[src/rtl/mips_pkg.sv]
// Shared MIPS front-end definitions: datapath widths, opcode field bounds,
// fetch FSM encoding and reset defaults.
package mips_pkg;

    localparam int unsigned XLEN       = 32;
    localparam int unsigned IMM16_W    = 16;
    localparam int unsigned TARGET_W   = 26;
    localparam int unsigned OPCODE_MSB = 31;
    localparam int unsigned OPCODE_LSB = 26;
    localparam int unsigned OPCODE_W   = OPCODE_MSB - OPCODE_LSB + 1;

    localparam logic [XLEN-1:0] RESET_PC_DEFAULT   = 32'h0000_0000;
    localparam int unsigned     WAIT_LIMIT_DEFAULT = 15;

    typedef enum logic [1:0] {
        S_FETCH = 2'd0,
        S_VALID = 2'd1,
        S_ERR   = 2'd2
    } fetch_state_e;

    // Force an address onto a word boundary.
    function automatic logic [XLEN-1:0] word_align(input logic [XLEN-1:0] addr);
        return {addr[XLEN-1:2], 2'b00};
    endfunction

endpackage

[src/rtl/fetch_unit_if.sv]
// Instruction-memory read channel between the fetch unit (master) and memory (slave).
interface fetch_unit_if;

    logic                       imem_req;
    logic [mips_pkg::XLEN-1:0]  imem_addr;
    logic                       imem_ack;
    logic [mips_pkg::XLEN-1:0]  imem_rdata;

    modport master (
        output imem_req,
        output imem_addr,
        input  imem_ack,
        input  imem_rdata
    );

    modport slave (
        input  imem_req,
        input  imem_addr,
        output imem_ack,
        output imem_rdata
    );

endinterface

[src/rtl/pc_next.sv]
// Next-PC selection: jump target, taken branch, or sequential.
module pc_next
    import mips_pkg::*;
(
    input  logic [XLEN-1:0]     pc_plus4,
    input  logic [TARGET_W-1:0] imm26,
    input  logic                jump,
    input  logic                branch,
    input  logic                zero,
    output logic [XLEN-1:0]     next_pc_c
);

    logic [XLEN-1:0] jump_target;
    logic [XLEN-1:0] branch_offset;
    logic [XLEN-1:0] branch_target;

    always_comb begin
        jump_target   = {pc_plus4[XLEN-1:XLEN-4], imm26, 2'b00};
        branch_offset = {{(XLEN-IMM16_W-2){imm26[IMM16_W-1]}}, imm26[IMM16_W-1:0], 2'b00};
        branch_target = pc_plus4 + branch_offset;

        next_pc_c = pc_plus4;
        if (jump) begin
            next_pc_c = jump_target;
        end else if (branch && zero) begin
            next_pc_c = branch_target;
        end
    end

endmodule

[src/rtl/fetch_unit.sv]
// Instruction fetch: requests one word at pc, holds it until consumed, then
// advances pc by jump/branch/sequential rules; times out to a sticky error.
module fetch_unit
    import mips_pkg::*;
#(
    parameter logic [XLEN-1:0] RESET_PC   = RESET_PC_DEFAULT,
    parameter int unsigned     WAIT_LIMIT = WAIT_LIMIT_DEFAULT
)(
    input  logic                clk,
    input  logic                rst_n,
    fetch_unit_if.master        imem,
    output logic [XLEN-1:0]     instr,
    output logic [OPCODE_W-1:0] opcode,
    output logic                instr_valid,
    input  logic                instr_ready,
    input  logic                Jump,
    input  logic                Branch,
    input  logic                Zero,
    output logic [XLEN-1:0]     pc,
    output logic [XLEN-1:0]     pc_plus4,
    output logic                fetch_err
);

    localparam int unsigned     CNT_W            = $clog2(WAIT_LIMIT + 1);
    localparam logic [CNT_W-1:0] LIMIT_LAST      = CNT_W'(WAIT_LIMIT - 1);
    localparam logic [XLEN-1:0] RESET_PC_ALIGNED = word_align(RESET_PC);

    fetch_state_e     state, state_d;
    logic [XLEN-1:0]  pc_d, plus4_d, instr_d;
    logic             valid_d, err_d, req_q, req_d;
    logic [CNT_W-1:0] wait_cnt, cnt_d;
    logic [XLEN-1:0]  next_pc_c;

    pc_next u_pc_next (
        .pc_plus4  (pc_plus4),
        .imm26     (instr[TARGET_W-1:0]),
        .jump      (Jump),
        .branch    (Branch),
        .zero      (Zero),
        .next_pc_c (next_pc_c)
    );

    // State and datapath registers; reset wins over any concurrent event.
    always_ff @(posedge clk) begin
        if (!rst_n) begin
            state       <= S_FETCH;
            pc          <= RESET_PC_ALIGNED;
            pc_plus4    <= RESET_PC_ALIGNED + 32'd4;
            instr       <= '0;
            instr_valid <= 1'b0;
            fetch_err   <= 1'b0;
            wait_cnt    <= '0;
            req_q       <= 1'b1;
        end else begin
            state       <= state_d;
            pc          <= pc_d;
            pc_plus4    <= plus4_d;
            instr       <= instr_d;
            instr_valid <= valid_d;
            fetch_err   <= err_d;
            wait_cnt    <= cnt_d;
            req_q       <= req_d;
        end
    end

    // Next-state and next-register values.
    always_comb begin
        state_d = state;
        pc_d    = pc;
        plus4_d = pc_plus4;
        instr_d = instr;
        valid_d = instr_valid;
        err_d   = fetch_err;
        cnt_d   = wait_cnt;

        case (state)
            S_FETCH: begin
                // An ack on the final allowed cycle is accepted, not a timeout.
                if (imem.imem_ack) begin
                    instr_d = imem.imem_rdata;
                    valid_d = 1'b1;
                    state_d = S_VALID;
                end else if (wait_cnt == LIMIT_LAST) begin
                    cnt_d   = wait_cnt + CNT_W'(1);
                    err_d   = 1'b1;
                    state_d = S_ERR;
                end else begin
                    cnt_d   = wait_cnt + CNT_W'(1);
                end
            end
            S_VALID: begin
                if (instr_ready) begin
                    pc_d    = word_align(next_pc_c);
                    plus4_d = pc_d + 32'd4;
                    valid_d = 1'b0;
                    cnt_d   = '0;
                    state_d = S_FETCH;
                end
            end
            S_ERR: begin
                valid_d = 1'b0;
                err_d   = 1'b1;
            end
            default: begin
                valid_d = 1'b0;
                err_d   = 1'b1;
                state_d = S_ERR;
            end
        endcase

        req_d = (state_d == S_FETCH);
    end

    assign imem.imem_req  = req_q;
    assign imem.imem_addr = pc;
    assign opcode         = instr[OPCODE_MSB:OPCODE_LSB];

endmodule

[src/flat_wrapper.sv]
// flat-port wrapper written by rule: the top's interface ports become plain ports
module fetch_unit_flat import mips_pkg::*;
#(
    parameter logic [XLEN-1:0] RESET_PC   = RESET_PC_DEFAULT,
    parameter int unsigned     WAIT_LIMIT = WAIT_LIMIT_DEFAULT
)
  (clk, rst_n, instr, opcode, instr_valid, instr_ready, Jump, Branch, Zero, pc, pc_plus4, fetch_err, imem_imem_req, imem_imem_addr, imem_imem_ack, imem_imem_rdata);
  fetch_unit_if imem_i ();
  input  logic clk;
  input  logic rst_n;
  output logic [XLEN-1:0] instr;
  output logic [OPCODE_W-1:0] opcode;
  output logic instr_valid;
  input  logic instr_ready;
  input  logic Jump;
  input  logic Branch;
  input  logic Zero;
  output logic [XLEN-1:0] pc;
  output logic [XLEN-1:0] pc_plus4;
  output logic fetch_err;
  output wire logic [$bits(imem_i.imem_req)-1:0] imem_imem_req;
  output wire logic [$bits(imem_i.imem_addr)-1:0] imem_imem_addr;
  input wire logic [$bits(imem_i.imem_ack)-1:0] imem_imem_ack;
  input wire logic [$bits(imem_i.imem_rdata)-1:0] imem_imem_rdata;
  assign imem_imem_req = imem_i.imem_req;
  assign imem_imem_addr = imem_i.imem_addr;
  assign imem_i.imem_ack = imem_imem_ack;
  assign imem_i.imem_rdata = imem_imem_rdata;
  fetch_unit #(.RESET_PC(RESET_PC), .WAIT_LIMIT(WAIT_LIMIT)) u_core (.clk(clk), .rst_n(rst_n), .imem(imem_i), .instr(instr), .opcode(opcode), .instr_valid(instr_valid), .instr_ready(instr_ready), .Jump(Jump), .Branch(Branch), .Zero(Zero), .pc(pc), .pc_plus4(pc_plus4), .fetch_err(fetch_err));
endmodule
[config.mk]
export PLATFORM = asap7
export DESIGN_NAME = fetch_unit_flat
export DESIGN_NICKNAME = d
export VERILOG_FILES = /design/src/rtl/mips_pkg.sv /design/src/rtl/fetch_unit_if.sv /design/src/rtl/pc_next.sv /design/src/rtl/fetch_unit.sv /design/src/flat_wrapper.sv
export SDC_FILE = /design/constraint.sdc
export NUM_CORES = 1
export LEC_CHECK = 0
export ABC_CLOCK_PERIOD_IN_PS = 510
export CORE_MARGIN = 0.75
export CORE_UTILIZATION = 29
export CORNER = BC
export CTS_CLUSTER_SIZE = 20
export DETAILED_ROUTE_END_ITERATION = 12
export DONT_BUFFER_PORTS = 1
export GPL_TIMING_DRIVEN = 0
export PLACE_DENSITY = 0.42
export SLEW_MARGIN = 10
export SYNTH_ARGS = -nofsm -noshare
export SYNTH_HDL_FRONTEND = slang
export SYNTH_SLANG_ARGS = --single-unit
export TNS_END_PERCENT = 100
[constraint.sdc]
# times in ps, capacitances in fF
create_clock -name clk -period 510 [get_ports clk]
set_input_delay 25.5 -clock clk [delete_from_list [all_inputs] [get_ports clk]]
set_output_delay 25.5 -clock clk [all_outputs]
set_load 3 [all_outputs]
* Word level (Yosys, flattened, before mapping) *
Index checks and enable logic that the tools add are counted.

operators by class
  $add $sub $neg = 3
  multiply operators = 0
  div/mod/pow operators = 0
  order comparisons = 0
  equality and inequality tests = 7
  shift-type cells = 0
  mux-type cells = 15
  bitwise gates (word level) = 1
  reductions and logical operators = 9

operators by type and width
  operator                 number
  $mux W32                 2
  $add A32 B3 Y32 const B  1
  $add A32 B32 Y32         1
  $mux W4                  2
  $pmux W4 S2              1
  $mux W2                  3
  $ne A2 B2 Y1 const B     3
  $pmux W2 S3              1
  $reduce_and A2 Y1        3
  $reduce_and A3 Y1        2
  $add A4 B1 Y4 const B    1
  $eq A4 B4 Y1 const B     1
  $logic_not A2 Y1         2
  $mux W1                  4
  $pmux W1 S2              2
  $eq A2 B1 Y1 const B     1
  $eq A2 B2 Y1 const B     1
  $ne A2 B1 Y1 const B     1
  $reduce_bool A2 Y1       1
  $logic_and A1 B1 Y1      1
  $not A1 Y1               1

word-level totals
  bits in registers = 103
  latch bits = 0
  bits in writable memories = 0
  memory bits (read-only) = 0
  input bits = 39
  output and inout bits = 137
  memories kept = 0

* Longest topological paths before layout *
Gate-level depths: netlist of the first run.

  depth after elaboration = 5
  gate-level depth with buffers = 16
  depth with buffers taken out = 13

* Cells and area by module *
From an unflattened synthesis of the first run, not the netlist that was laid out.

second synthesis, totals
  cells, all modules = 951
  area, all modules = 111.566 sq um

modules (own cells, without submodules)
  module      instances  cells each  area each (sq um)  sequential area each (sq um)
  fetch_unit  1          567         70.640             29.452
  pc_next     1          384         40.926             0.000

* Worst setup path after synthesis of the first run *
No wires, ideal clock.

  path kind = reg-to-reg
  start point = register u_core.pc_plus4[3]
  end point = register u_core.pc_plus4[31]
  arrival time = 413.9 ps
  required time = 499.9 ps
  slack = 86.0 ps
  cell stages (with the launch flop) = 15
  cells stage by stage = DFFHQNx1 > INVx1 > FAx1 > AND3x1 > AO211x2 > AOI22x1 > AND4x1 > NAND3x1 > OR5x1 > OR4x1 > OR5x1 > BUFx6f > OR3x2 > OR5x1 > OA211x2

between the ends
  cells in the longest elaborated chain, start to end = 4

RTL lines
  item                    line              source
  start, declared         fetch_unit.sv:20  output logic [XLEN-1:0] pc_plus4,
  start signal, assigned  fetch_unit.sv:48  pc_plus4 <= RESET_PC_ALIGNED + 32'd4;
  start signal, assigned  fetch_unit.sv:57  pc_plus4 <= plus4_d;
  $add A32 B32 Y32        pc_next.sv:20     branch_target = pc_plus4 + branch_offset;
  $mux W32 (*)            pc_next.sv:25     end else if (branch && zero) begin
  $mux W32 (*)            pc_next.sv:23     if (jump) begin
  $add A32 B3 Y32 (*)     fetch_unit.sv:94  plus4_d = pc_d + 32'd4;

Mark *: on every way between the ends. The rest lies on a longest branch, timed or not.
A chain may end at the register's enable or synchronous reset.

* Final worst setup path of the first run *
Ends and elaborated chain as after synthesis.

==> results of run 1 <==
==> per-layer routing <==
| metal | part of all wire | track usage | vias up |
|---|---|---|---|
| M7 | 0 | 0 | - |
| M6 | 0 | 0 | 0 |
| M5 | 0.027 | 0.0199 | 0 |
| M4 | 0.067 | 0.0308 | 139 |
| M3 | 0.48 | 0.203 | 551 |
| M2 | 0.43 | 0.228 | 5690 |
| M1 | - | - | 3773 |
==> cell type report <==
class / instances / share of cell area
Multi-Input combinational cell: 681 / 0.562
Sequential cell: 101 / 0.218
Buffer: 126 / 0.0795
Timing Repair Buffer: 102 / 0.0551
Inverter: 122 / 0.0396
Tap cell: 150 / 0.0324
Clock buffer: 9 / 0.00680
Clock inverter: 5 / 0.00486
Tie cell: 6 / 0.00194
==> worst max-delay path, stage by stage (launching register included) <==
cell and delay [ps]:
DFFHQNx1_ASAP7_75t_R 48, INVx1_ASAP7_75t_R 25, FAx1_ASAP7_75t_R 50, AND3x1_ASAP7_75t_R 18
AO211x2_ASAP7_75t_R 19, AOI22x1_ASAP7_75t_R 17, AND4x1_ASAP7_75t_R 39, NAND3x1_ASAP7_75t_R 14
OR5x1_ASAP7_75t_R 45, OR4x1_ASAP7_75t_R 36, OR5x1_ASAP7_75t_R 37, BUFx6f_ASAP7_75t_R 18
OR3x2_ASAP7_75t_R 29, OR5x1_ASAP7_75t_R 32, OA211x2_ASAP7_75t_R 26
==> state kept, by name, indices dropped and copies added (netlist names) <==
signal and count:
u_core.fetch_err 1, u_core.imem.imem_addr 30, u_core.imem.imem_req 1, u_core.instr 32
u_core.instr_valid 1, u_core.pc_plus4 30, u_core.state 2, u_core.wait_cnt 4
==> power groups by stage <==
| stage | combinational, mW | sequential (mW) | clock, mW |
|---|---|---|---|
| after CTS | 0.278 | 0.334 | 0.169 |
| after detailed placement | 0.258 | 0.346 | 0 |
| after global placement | 0.258 | 0.346 | 0 |
| after floorplan | 0.225 | 0.344 | 0 |
| after global routing | 0.290 | 0.336 | 0.177 |
| final | 0.278 | 0.334 | 0.164 |
==> cell usage in the layout (no fill, tap or decap), types with 17 or more instances in the layout <==
| cell | instances |
|---|---|
| OAI21x1_ASAP7_75t_R | 17 |
| OR4x1_ASAP7_75t_R | 20 |
| OA211x2_ASAP7_75t_R | 82 |
| OA21x2_ASAP7_75t_R | 29 |
| OR2x2_ASAP7_75t_R | 20 |
| AND2x2_ASAP7_75t_R | 50 |
| AND4x1_ASAP7_75t_R | 18 |
| XNOR2x2_ASAP7_75t_R | 33 |
| AO21x1_ASAP7_75t_R | 45 |
| BUFx2_ASAP7_75t_R | 200 |
| INVx1_ASAP7_75t_R | 121 |
| OR3x1_ASAP7_75t_R | 48 |
| DFFHQNx1_ASAP7_75t_R | 101 |
| NAND2x1_ASAP7_75t_R | 101 |
| OA22x2_ASAP7_75t_R | 17 |
| AND3x1_ASAP7_75t_R | 42 |
==> final timing paths <==
check	start	endpoint	slack, ps
setup / recovery	u_core.pc_plus4[3]	u_core.pc_plus4[31]	50
hold reg to reg	u_core.pc_plus4[2]	u_core.pc_plus4[2]	47
setup reg to reg	u_core.pc_plus4[3]	u_core.pc_plus4[31]	50
hold / removal	rst_n	u_core.pc_plus4[2]	6
==> through the flow <==
step                      power (mW)  worst slack [ps]  instance area [um2]  hold slack [ps]
after floorplan                0.568              86.0                  122             36.6
after global placement         0.604              44.6                  126             36.6
after detailed placement       0.604              47.4                  126             36.7
after CTS                      0.782              50.3                  135           0.0611
after global routing           0.803              36.1                  135             1.86
final                          0.777              50.2                  135             5.75
==> cell families (layout without fill, tap and decap cells) <==
logic type	Yosys count	count (layout)	share of synthesized area
AOI/OAI and AO/OA	261	261	0.266
xor gates and xnor gates	47	47	0.0623
adders and majority gates	7	7	0.00817
buffers and inverters	248	364	0.132
DFF	101	101	0.243
other	1	6	0.000360
and+or+nand+nor	366	366	0.288
==> results_tabular.tex, run 1 <==
\begin{tabular}{lr}
\hline
Metric & Value \\
\hline
\multicolumn{2}{l}{\textbf{Status}} \\
\quad Result of the run & finished, final reports clean \\
\multicolumn{2}{l}{\textbf{Critical path}} \\
\quad Critical path capture point type & register \\
\quad Worst Reg-to-Reg Cells & 14 \\
\quad Class of the most critical setup path & reg2reg \\
\quad Max FO, Critical Path & 9 \\
\quad Data arrival time of the critical path & 513 ps \\
\quad Required time reported for the critical path endpoint & 563 ps \\
\quad Startpoint type of the worst setup path & register \\
\multicolumn{2}{l}{\textbf{CTS}} \\
\quad Root buf cell & BUFx4\_ASAP7\_75t\_R \\
\quad Clk pin slew, worst setup/hold paths & 23 ps \\
\quad Post-CTS setup repair buffer count & 0 \\
\quad Htree depth & 3 \\
\quad Number of clock sinks & 101 \\
\quad Clock network latency to the later pin of the worst-skew pair & 55 ps \\
\quad CTS tree & done \\
\quad Number of buffers created by CTS & 9 \\
\quad Post-cts sizing count & 0 \\
\quad Deepest clock path buffer count & 2 \\
\quad Hold-fix buffers, CTS & 99 \\
\multicolumn{2}{l}{\textbf{Synthesis}} \\
\quad Count of synthesis-stage warnings from yosys & 1 \\
\quad Mean post-synth cell area & 0.118 um2 \\
\quad Most common flop cell mapped by yosys & DFFHQNx1\_ASAP7\_75t\_R \\
\quad Most used standard cell by instance count after synthesis & INVx1\_ASAP7\_75t\_R \\
\quad Proportion of netlist area held by the largest area contributor & 0.243 \\
\quad Register bit count reported by yosys & 101 \\
\quad Cell types with the highest counts after synthesis & INVx1\_ASAP7\_75t\_R (121), DFFHQNx1\_ASAP7\_75t\_R (101), NAND2x1\_ASAP7\_75t\_R (101), BUFx2\_ASAP7\_75t\_R (98), OA211x2\_ASAP7\_75t\_R (82) \\
\quad Register area share after synthesis & 0.243 \\
\quad Syn Inst Count & 1,031 \\
\quad Most area-consuming cells after synthesis & DFFHQNx1\_ASAP7\_75t\_R (24\%), OA211x2\_ASAP7\_75t\_R (7.9\%), NAND2x1\_ASAP7\_75t\_R (7.3\%) \\
\quad Share of synthesized flip-flops with an asynchronous set or reset & 0 \\
\quad Synth unique cells & 54 \\
\quad Area of the mapped netlist & 121 um2 \\
\quad Dominant cell type by area after synthesis & DFFHQNx1\_ASAP7\_75t\_R \\
\multicolumn{2}{l}{\textbf{Floorplanning}} \\
\quad Die area & 482 um2 \\
\quad Die extent in y & 22.0 um \\
\quad Initial cell density of the core & 0.294 \\
\quad Core region area & 413 um2 \\
\quad Width of the die & 22.0 um \\
\quad I/O pin count & 176 \\
\quad Number of rows in the core area & 75 \\
\multicolumn{2}{l}{\textbf{Route}} \\
\quad Count of TritonRoute iterations in the first routing pass & 4 \\
\quad M3 wire length & 1930 um \\
\quad Via count & 10.2k \\
\quad Routed wire length & 4030 um \\
\quad Post-detailed-route via-to-cell ratio & 7.80 \\
\quad Wire length on M4 & 272 um \\
\quad Number of nets still failing antenna checks after routing & 0 \\
\quad Drc violations & 0 \\
\quad Wire length per cell after detailed routing & 3.10 um \\
\quad M2 Routed Length & 1720 um \\
\quad Starting DRC count in detailed routing & 132 \\
\multicolumn{2}{l}{\textbf{Global routing}} \\
\quad Largest net degree at the start of global routing & 17 \\
\quad First-pass GRT wire length & 5700 um \\
\quad Overflow left after global routing & 0 \\
\quad Tot GR Track Use & 0.0993 \\
\quad Number of global-route vias before repair & 9,050 \\
\multicolumn{2}{l}{\textbf{Placement}} \\
\quad Gp weighted congestion & 0.562 \\
\quad Post-placement cell count & 1,186 \\
\quad Dpl hpwl & 3080 um \\
\quad Buffers added on ports & 0 \\
\multicolumn{2}{l}{\textbf{Timing}} \\
\quad Tcrit/Tclk final & 0.902 \\
\quad Fmax & 2.17 GHz \\
\quad Max-slew violation total from the final report & 0 \\
\quad Worst Tran Pin Value & 79.7 ps \\
\quad Final worst clock skew & 4.26 ps \\
\quad Count of endpoints failing setup in the final report & 0 \\
\quad Unrepaired setup endpoints after global routing & false \\
\quad Minimum clock period & 460 ps \\
\quad Final sum of negative setup slack & 0 ps \\
\quad Relative max-transition margin & 0.751 \\
\quad Number of hold violations in the final report & 0 \\
\multicolumn{2}{l}{\textbf{Power and ir drop}} \\
\quad Share of total power in the clock network & 0.211 \\
\quad Leakage component of the power & 91.5 nW \\
\quad Internal Dissipation & 0.492 mW \\
\quad Proportion of power drawn by flip-flops and latches & 0.430 \\
\quad Switching power summed over all nets & 0.285 mW \\
\quad Switching fraction of total power & 0.367 \\
\quad Combinational cell fraction of total power & 0.358 \\
\quad Areal power density over the cells & 5760 nW/um2 \\
\quad VDD IR-drop max & 1.50 mV \\
\multicolumn{2}{l}{\textbf{Finish}} \\
\quad Proportion of layout cells with a drive suffix above 1 & 0.460 \\
\quad Diode count & 0 \\
\quad Total area of sequential cells & 29.5 um2 \\
\quad Final cell utilization of the core & 0.327 \\
\quad Number of nets in the final layout & 1,189 \\
\quad Area used by multi-input combinational logic & 75.8 um2 \\
\quad Post-Layout Cell Count & 1,302 \\
\quad Number of inserted filler cells in the final layout & 2,070 \\
\quad Layout overhead on the synthesized area & 11.2\% \\
\multicolumn{2}{l}{\textbf{Hold path}} \\
\quad Type of the most critical hold path & in2reg \\
\quad Number of cells on the worst hold path & 3 \\
\multicolumn{2}{l}{\textbf{Job}} \\
\quad Max Cap Violations & 0 \\
\hline
\end{tabular}
No activity file was read; power rests on OpenSTA's default activity.
==> inputs of run 2 (changes only) <==
CELL_PAD_IN_SITES_DETAIL_PLACEMENT = 0   (was not set)
CELL_PAD_IN_SITES_GLOBAL_PLACEMENT = 1   (was not set)
CORE_MARGIN = 1.5   (was 0.75)
PLACE_DENSITY = 0.51   (was 0.42)
==> run 2 against run 1 <==
Compared with the run above: utilization is 0.28 points higher; die area grew 14%; largest cell class unchanged; clock skew rose by 0.23 ps; critical path depth did not move; non-clock buffer count did not move; clock power grew 32%; register-to-register slack lost 2 ps; final cell count is 0.15% higher; design area grew 0.86%; global-route usage decreased by 0.98 points.
==> results_tabular.tex, run 2 (synthesis results as in run 1) <==
\begin{tabular}{lr}
\hline
Metric & Value \\
\hline
\multicolumn{2}{l}{\textbf{Timing}} \\
\quad Count of endpoints failing setup in the final report & 0 (unchanged) \\
\quad Fmax & 2.16 GHz (-0.52\%) \\
\quad Fin worst setup slack & 47.7 ps (-2.42 ps) \\
\quad Tcrit/Tclk final & 0.906 (+0.00475) \\
\quad Worst hold slack & 5.44 ps (-0.309 ps) \\
\quad Minimum clock period & 462 ps (+2.42 ps) \\
\quad Final sum of negative setup slack & 0 ps (unchanged) \\
\quad Relative max-transition margin & 0.771 (+0.0200) \\
\quad Final worst clock skew & 4.49 ps (+0.234 ps) \\
\quad Max-slew violation total from the final report & 0 (unchanged) \\
\quad Unrepaired setup endpoints after global routing & false \\
\quad Number of hold violations in the final report & 0 (unchanged) \\
\quad Worst Tran Pin Value & 73.3 ps (-6.40 ps) \\
\multicolumn{2}{l}{\textbf{Power and ir drop}} \\
\quad Switching power summed over all nets & 0.305 mW (+7.1\%) \\
\quad Proportion of power drawn by flip-flops and latches & 0.403 (-0.027) \\
\quad Areal power density over the cells & 6100 nW/um2 (+6.0\%) \\
\quad Internal Dissipation & 0.525 mW (+6.8\%) \\
\quad Share of total power in the clock network & 0.261 (+0.050) \\
\quad Combinational cell fraction of total power & 0.337 (-0.021) \\
\quad Switching fraction of total power & 0.368 (+0.000679) \\
\quad Power after layout & 0.830 mW (+6.9\%) \\
\quad VDD IR-drop max & 2.46 mV (+64\%) \\
\quad Leakage component of the power & 92.4 nW (+0.88\%) \\
\multicolumn{2}{l}{\textbf{Critical path}} \\
\quad Class of the most critical setup path & reg2reg \\
\quad Worst Reg-to-Reg Cells & 14 (unchanged) \\
\quad Worst reg2reg setup slack & 48 ps (-2 ps) \\
\quad Max FO, Critical Path & 9 (unchanged) \\
\quad Data arrival time of the critical path & 517 ps (+4 ps) \\
\quad Critical path capture point type & register \\
\quad Startpoint type of the worst setup path & register \\
\quad Required time reported for the critical path endpoint & 565 ps (+2 ps) \\
\quad Beginning of the worst register-to-register path & u\_core.pc\_plus4[3] \\
\quad R2r endpoint & u\_core.pc\_plus4[31] \\
\multicolumn{2}{l}{\textbf{Floorplanning}} \\
\quad Width of the die & 23.5 um (+6.8\%) \\
\quad Die extent in y & 23.5 um (+6.8\%) \\
\quad Core region area & 413 um2 (unchanged) \\
\quad Number of rows in the core area & 75 (unchanged) \\
\quad Initial cell density of the core & 0.294 (unchanged) \\
\quad I/O pin count & 176 (unchanged) \\
\quad Die area & 550 um2 (+14\%) \\
\multicolumn{2}{l}{\textbf{Global routing}} \\
\quad Overflow left after global routing & 0 (unchanged) \\
\quad First-pass GRT wire length & 5940 um (+4.2\%) \\
\quad Tot GR Track Use & 0.0896 (-0.00977) \\
\quad Largest net degree at the start of global routing & 21 (+4) \\
\quad Number of global-route vias before repair & 9,036 (-0.15\%) \\
\multicolumn{2}{l}{\textbf{CTS}} \\
\quad Htree depth & 3 (unchanged) \\
\quad Clock network latency to the later pin of the worst-skew pair & 56 ps (about the same) \\
\quad CTS tree & done \\
\quad Deepest clock path buffer count & 2 (unchanged) \\
\quad Post-cts sizing count & 0 (unchanged) \\
\quad Root buf cell & BUFx4\_ASAP7\_75t\_R \\
\quad Clk pin slew, worst setup/hold paths & 28 ps (+5 ps) \\
\quad Number of clock sinks & 101 (unchanged) \\
\quad Number of buffers created by CTS & 9 (unchanged) \\
\multicolumn{2}{l}{\textbf{Finish}} \\
\quad Flip-flop count of the largest register after layout & 32 (unchanged) \\
\quad Number of inserted filler cells in the final layout & 2,092 (+1.1\%) \\
\quad Diode count & 0 (unchanged) \\
\quad Layout overhead on the synthesized area & 12.2\% \\
\quad Area used by multi-input combinational logic & 75.8 um2 (unchanged) \\
\quad Most frequent cells in the layout & BUFx2\_ASAP7\_75t\_R (200), INVx1\_ASAP7\_75t\_R (121), NAND2x1\_ASAP7\_75t\_R (101), DFFHQNx1\_ASAP7\_75t\_R (101), OA211x2\_ASAP7\_75t\_R (82) \\
\quad Biggest register & u\_core.instr \\
\quad Number of nets in the final layout & 1,189 (unchanged) \\
\quad Total area of sequential cells & 29.5 um2 (unchanged) \\
\quad Most common cell after layout, fill and taps aside & BUFx2\_ASAP7\_75t\_R \\
\quad Proportion of layout cells with a drive suffix above 1 & 0.461 (+0.000936) \\
\multicolumn{2}{l}{\textbf{Job}} \\
\quad Max Cap Violations & 0 (unchanged) \\
\multicolumn{2}{l}{\textbf{Hold path}} \\
\quad Hold Path Sink & u\_core.wait\_cnt[1] \\
\quad Type of the most critical hold path & in2reg \\
\quad Number of cells on the worst hold path & 4 (+1) \\
\quad Hold Crit Start & imem\_imem\_ack \\
\multicolumn{2}{l}{\textbf{Route}} \\
\quad Starting DRC count in detailed routing & 256 (+94\%) \\
\quad Count of TritonRoute iterations in the first routing pass & 4 (unchanged) \\
\quad Post-detailed-route via-to-cell ratio & 7.88 (+1.1\%) \\
\quad Wire length per cell after detailed routing & 3.23 um (+4.5\%) \\
\quad Via count & 10.3k (+1.2\%) \\
\quad Routed wire length & 4220 um (+4.7\%) \\
\quad Drc violations & 0 (unchanged) \\
\quad M3 wire length & 1960 um (+1.2\%) \\
\quad Number of nets still failing antenna checks after routing & 0 (unchanged) \\
\quad Wire length on M4 & 312 um (+15\%) \\
\quad M2 Routed Length & 1800 um (+4.9\%) \\
\multicolumn{2}{l}{\textbf{Placement}} \\
\quad Pre-CTS setup slack & 46.8 ps (-0.598 ps) \\
\quad Gp weighted congestion & 0.586 (+4.4\%) \\
\quad Dpl hpwl & 3250 um (+5.5\%) \\
\quad Buffers added on ports & 0 (unchanged) \\
\multicolumn{2}{l}{\textbf{Status}} \\
\quad Result of the run & finished, final reports clean \\
\hline
\end{tabular}
run 2: metrics by stage:
| stage | instances | util | area (um2) |
|---|---|---|---|
| 2_1_floorplan | 1036 | - | 122 |
| 3_3_place_gp | 1186 | 0.305 | 126 |
| 3_5_place_dp | 1186 | 0.305 | 126 |
| 4_1_cts | 1304 | 0.329 | 136 |
| 5_1_grt | 1304 | 0.329 | 136 |
| 6_report | 1304 | 0.329 | 136 |
run 2: what timing repair did:
item | 4_1_cts | 5_1_grt
setup buffers | 0 | 0
hold buffers | 102 | 0
endpoints found under the hold margin | 42 | 0
run 2: how the worst max path moves through the flow:
stage / end / slack [ps] / cells past startpoint / startpoint
after global routing: u_core.pc_plus4[31] / 34 / 14 / u_core.pc_plus4[3]
after global placement: u_core.pc_plus4[31] / 44 / 14 / u_core.pc_plus4[3]
after CTS: u_core.pc_plus4[31] / 49 / 14 / u_core.pc_plus4[3]
final: u_core.pc_plus4[31] / 48 / 14 / u_core.pc_plus4[3]
after detailed placement: u_core.pc_plus4[31] / 47 / 14 / u_core.pc_plus4[3]
after floorplan: u_core.pc_plus4[31] / 86 / 14 / u_core.pc_plus4[3]
run 2: worst max-delay path: stages (launching register included):
cell and delay, ps:
DFFHQNx1_ASAP7_75t_R 50, INVx1_ASAP7_75t_R 26, FAx1_ASAP7_75t_R 51, AND3x1_ASAP7_75t_R 18
AO211x2_ASAP7_75t_R 20, AOI22x1_ASAP7_75t_R 17, AND4x1_ASAP7_75t_R 39, NAND3x1_ASAP7_75t_R 14
OR5x1_ASAP7_75t_R 44, OR4x1_ASAP7_75t_R 35, OR5x1_ASAP7_75t_R 37, BUFx6f_ASAP7_75t_R 17
OR3x2_ASAP7_75t_R 29, OR5x1_ASAP7_75t_R 31, OA211x2_ASAP7_75t_R 26
run 2: power groups by stage:
| stage | registers [mW] | clock network [mW] | logic, mW |
|---|---|---|---|
| 4_1_cts | 0.335 | 0.222 | 0.281 |
| 3_5_place_dp | 0.346 | 0 | 0.260 |
| 5_1_grt | 0.336 | 0.231 | 0.293 |
| 2_1_floorplan | 0.344 | 0 | 0.225 |
| 6_report | 0.335 | 0.216 | 0.280 |
| 3_3_place_gp | 0.346 | 0 | 0.260 |
run 2: area by class of cell:
class,count,area share
Tie cell,6,0.00193
Clock buffer,10,0.00996
Buffer,126,0.0788
Multi-Input combinational cell,681,0.557
Clock inverter,6,0.0102
Inverter,122,0.0393
Sequential cell,101,0.216
Tap cell,150,0.0321
Timing Repair Buffer,102,0.0546
run 2: metal layers:
metal | up-vias | GRT usage | part of all wire
M7 | - | 0 | 0
M6 | 0 | 0 | 0
M5 | 2 | 0.0232 | 0.035
M4 | 131 | 0.0292 | 0.074
M3 | 556 | 0.175 | 0.46
M2 | 5811 | 0.209 | 0.43
M1 | 3776 | - | -
==> inputs of run 3 (changes only) <==
--- a/config.mk
+++ b/config.mk
@@ -7,3 +7,3 @@
 export LEC_CHECK = 0
-export ABC_CLOCK_PERIOD_IN_PS = 510
+export ABC_CLOCK_PERIOD_IN_PS = 380
 export CELL_PAD_IN_SITES_DETAIL_PLACEMENT = 0
@@ -11,3 +11,3 @@
 export CORE_MARGIN = 1.5
-export CORE_UTILIZATION = 29
+export CORE_UTILIZATION = 45
 export CORNER = BC
@@ -17,3 +17,3 @@
 export GPL_TIMING_DRIVEN = 0
-export PLACE_DENSITY = 0.51
+export PLACE_DENSITY = 0.76
 export SLEW_MARGIN = 10
==> constraint.sdc (replaced) <==
# times in ps, capacitances in fF
create_clock -name clk -period 380 [get_ports clk]
set_input_delay 19 -clock clk [delete_from_list [all_inputs] [get_ports clk]]
set_output_delay 19 -clock clk [all_outputs]
set_load 5 [all_outputs]
==> run 3 against run 2 <==
Compared with the run above: the run now ends with negative setup slack unresolved; sequential power up 34%; clock skew up 1.5 ps; clock power up 24%; first-iteration DRC count down 4.7%; design area up 1.9%.
==> results_tabular.tex, run 3 (synthesis results as in run 1) <==
\begin{tabular}{lr}
\hline
Metric & Value \\
\hline
\multicolumn{2}{l}{\textbf{Floorplanning}} \\
\quad Die extent in y & 19.4 um (-17\%) \\
\quad I/O pin count & 176 (unchanged) \\
\quad Width of the die & 19.4 um (-17\%) \\
\quad Number of rows in the core area & 60 (-20\%) \\
\quad Die area & 377 um2 (-31\%) \\
\quad Core region area & 265 um2 (-36\%) \\
\quad Initial cell density of the core & 0.458 (+0.164) \\
\multicolumn{2}{l}{\textbf{CTS}} \\
\quad CTS tree & done \\
\quad Htree depth & 3 (unchanged) \\
\quad Number of buffers created by CTS & 9 (unchanged) \\
\quad Number of clock sinks & 101 (unchanged) \\
\quad Clk pin slew, worst setup/hold paths & 28 ps (about the same) \\
\quad Clock network latency to the later pin of the worst-skew pair & 54 ps (-2 ps) \\
\quad Deepest clock path buffer count & 2 (unchanged) \\
\quad Root buf cell & BUFx4\_ASAP7\_75t\_R \\
\multicolumn{2}{l}{\textbf{Power and ir drop}} \\
\quad Leakage component of the power & 97.1 nW (+5.1\%) \\
\quad Switching power summed over all nets & 0.417 mW (+37\%) \\
\quad Switching fraction of total power & 0.372 (+0.00405) \\
\quad Internal Dissipation & 0.705 mW (+34\%) \\
\quad Areal power density over the cells & 8090 nW/um2 (+33\%) \\
\quad Share of total power in the clock network & 0.239 (-0.022) \\
\quad Power after layout & 1.12 mW (+35\%) \\
\quad Proportion of power drawn by flip-flops and latches & 0.400 (-0.003) \\
\quad Combinational cell fraction of total power & 0.361 (+0.024) \\
\quad VDD IR-drop max & 2.80 mV (+14\%) \\
\multicolumn{2}{l}{\textbf{Job}} \\
\quad Max Cap Violations & 0 (unchanged) \\
\multicolumn{2}{l}{\textbf{Timing}} \\
\quad Count of endpoints failing setup in the final report & 11 (+11) \\
\quad Max-slew violation total from the final report & 0 (unchanged) \\
\quad Fmax & 2.45 GHz (+13\%) \\
\quad Worst Tran Pin Value & 71.7 ps (-1.66 ps) \\
\quad Relative max-transition margin & 0.776 (+0.00520) \\
\quad Unrepaired setup endpoints after global routing & true \\
\quad Fin worst setup slack & -28.2 ps (-76.0 ps) \\
\quad Number of hold violations in the final report & 0 (unchanged) \\
\quad Tcrit/Tclk final & 1.07 (+0.168) \\
\quad Final worst clock skew & 5.97 ps (+1.48 ps) \\
\quad Minimum clock period & 408 ps (-54.0 ps) \\
\multicolumn{2}{l}{\textbf{Critical path}} \\
\quad Critical path capture point type & register \\
\quad Max FO, Critical Path & 5 (-4) \\
\quad Class of the most critical setup path & reg2reg \\
\quad Startpoint type of the worst setup path & register \\
\quad Worst reg2reg setup slack & -28 ps (-76 ps) \\
\quad Required time reported for the critical path endpoint & 431 ps (-134 ps) \\
\quad Data arrival time of the critical path & 459 ps (-58 ps) \\
\multicolumn{2}{l}{\textbf{Placement}} \\
\quad Pre-CTS setup slack & -61.0 ps (-108 ps) \\
\quad Dpl hpwl & 2750 um (-16\%) \\
\quad Buffers added on ports & 0 (unchanged) \\
\quad Gp weighted congestion & 0.603 (+2.8\%) \\
\multicolumn{2}{l}{\textbf{Status}} \\
\quad Result of the run & finished, violations left \\
\quad Violations in the final reports & negative setup slack \\
\multicolumn{2}{l}{\textbf{Finish}} \\
\quad Most frequent cells in the layout & BUFx2\_ASAP7\_75t\_R (202), INVx1\_ASAP7\_75t\_R (119), NAND2x1\_ASAP7\_75t\_R (101) \\
\quad Layout overhead on the synthesized area & 14.3\% \\
\quad Flip-flop count of the largest register after layout & 32 (unchanged) \\
\quad Proportion of layout cells with a drive suffix above 1 & 0.487 (+0.0255) \\
\quad Number of nets in the final layout & 1,221 (+2.7\%) \\
\quad Diode count & 0 (unchanged) \\
\quad Number of inserted filler cells in the final layout & 1,426 (-32\%) \\
\quad Biggest register & u\_core.instr \\
\quad Most common cell after layout, fill and taps aside & BUFx2\_ASAP7\_75t\_R \\
\multicolumn{2}{l}{\textbf{Global routing}} \\
\quad First-pass GRT wire length & 5380 um (-9.4\%) \\
\quad Overflow left after global routing & 0 (unchanged) \\
\quad Tot GR Track Use & 0.113 (+0.0230) \\
\quad Number of global-route vias before repair & 9,093 (+0.63\%) \\
\quad Largest net degree at the start of global routing & 19 (-9.5\%) \\
\multicolumn{2}{l}{\textbf{Route}} \\
\quad Post-detailed-route via-to-cell ratio & 8.08 (+2.5\%) \\
\quad Routed wire length & 3700 um (-12\%) \\
\quad M3 wire length & 1710 um (-13\%) \\
\quad Starting DRC count in detailed routing & 244 (-4.7\%) \\
\quad Wire length per cell after detailed routing & 2.83 um (-12\%) \\
\quad Drc violations & 0 (unchanged) \\
\quad M2 Routed Length & 1430 um (-20\%) \\
\quad Count of TritonRoute iterations in the first routing pass & 6 (+2) \\
\quad Via count & 10.5k (+2.7\%) \\
\quad Number of nets still failing antenna checks after routing & 0 (unchanged) \\
\quad Wire length on M4 & 444 um (+42\%) \\
\multicolumn{2}{l}{\textbf{Hold path}} \\
\quad Type of the most critical hold path & in2reg \\
\hline
\end{tabular}
run 3: final timing paths:
| check | start | end | depth (start not counted) |
|---|---|---|---|
| setup / recovery | u_core.instr[1] | u_core.pc_plus4[31] | 15 |
| hold / removal | instr_ready | u_core.pc_plus4[6] | 3 |
| setup reg to reg | u_core.instr[1] | u_core.pc_plus4[31] | 15 |
| hold reg to reg | u_core.wait_cnt[2] | u_core.wait_cnt[2] | 2 |
run 3: worst max-delay path, cell delays in order, from the launching register on:
cell	delay [ps]
DFFHQNx1_ASAP7_75t_R	46
INVx3_ASAP7_75t_R	17
FAx1_ASAP7_75t_R	26
MAJx2_ASAP7_75t_R	27
OAI21x1_ASAP7_75t_R	18
BUFx3_ASAP7_75t_R	20
AOI22x1_ASAP7_75t_R	13
XNOR2x2_ASAP7_75t_R	25
AOI21x1_ASAP7_75t_R	9
OR5x1_ASAP7_75t_R	36
OR4x1_ASAP7_75t_R	32
OR5x1_ASAP7_75t_R	36
BUFx6f_ASAP7_75t_R	16
OR3x2_ASAP7_75t_R	29
OR5x1_ASAP7_75t_R	26
OA211x2_ASAP7_75t_R	26
run 3: final cells by class:
class	count	area (um2)	share of cell area
inverter	122	5.39	0.0389
clock inverter	5	0.991	0.00715
sequential	101	29.5	0.212
tie	6	0.262	0.00189
timing repair buffer	134	10.3	0.0744
multi-input combinational	681	76.6	0.552
buffer	126	10.8	0.0778
clock buffer	11	1.39	0.00998
tap	120	3.50	0.0252
run 3: metal layers:
layer	vias up	track usage
M7	-	0
M6	0	0
M5	2	0.0218
M4	117	0.0402
M3	837	0.218
M2	5752	0.268
M1	3841	-
run 3: power groups by stage:
stage	Combinational [mW]	Clock [mW]	Sequential, mW
after detailed placement	0.366	0	0.464
after global routing	0.419	0.282	0.450
after floorplan	0.327	0	0.461
final	0.405	0.268	0.449
after global placement	0.366	0	0.464
after CTS	0.401	0.270	0.449
run 3: repair_timing:
action | in CTS | in global routing
resized for setup | 13 | 0
hold endpoints to repair | 43 | 0
setup endpoints to repair | 16 | 17
pin swaps | 21 | 17
setup buffers | 20 | 11
hold buffers | 104 | 0
run 3: stage by stage:
stage          TNS [ps]  hold WS [ps]  cells  instance area (um2)   util
2_1_floorplan     -57.7          30.1   1036                  122      -
3_3_place_gp       -481          30.2   1156                  125  0.472
3_5_place_dp       -491          30.3   1156                  125  0.472
4_1_cts            -222          2.60   1296                  138  0.520
5_1_grt            -316          3.61   1306                  139  0.523
6_report           -200          4.02   1306                  139  0.523
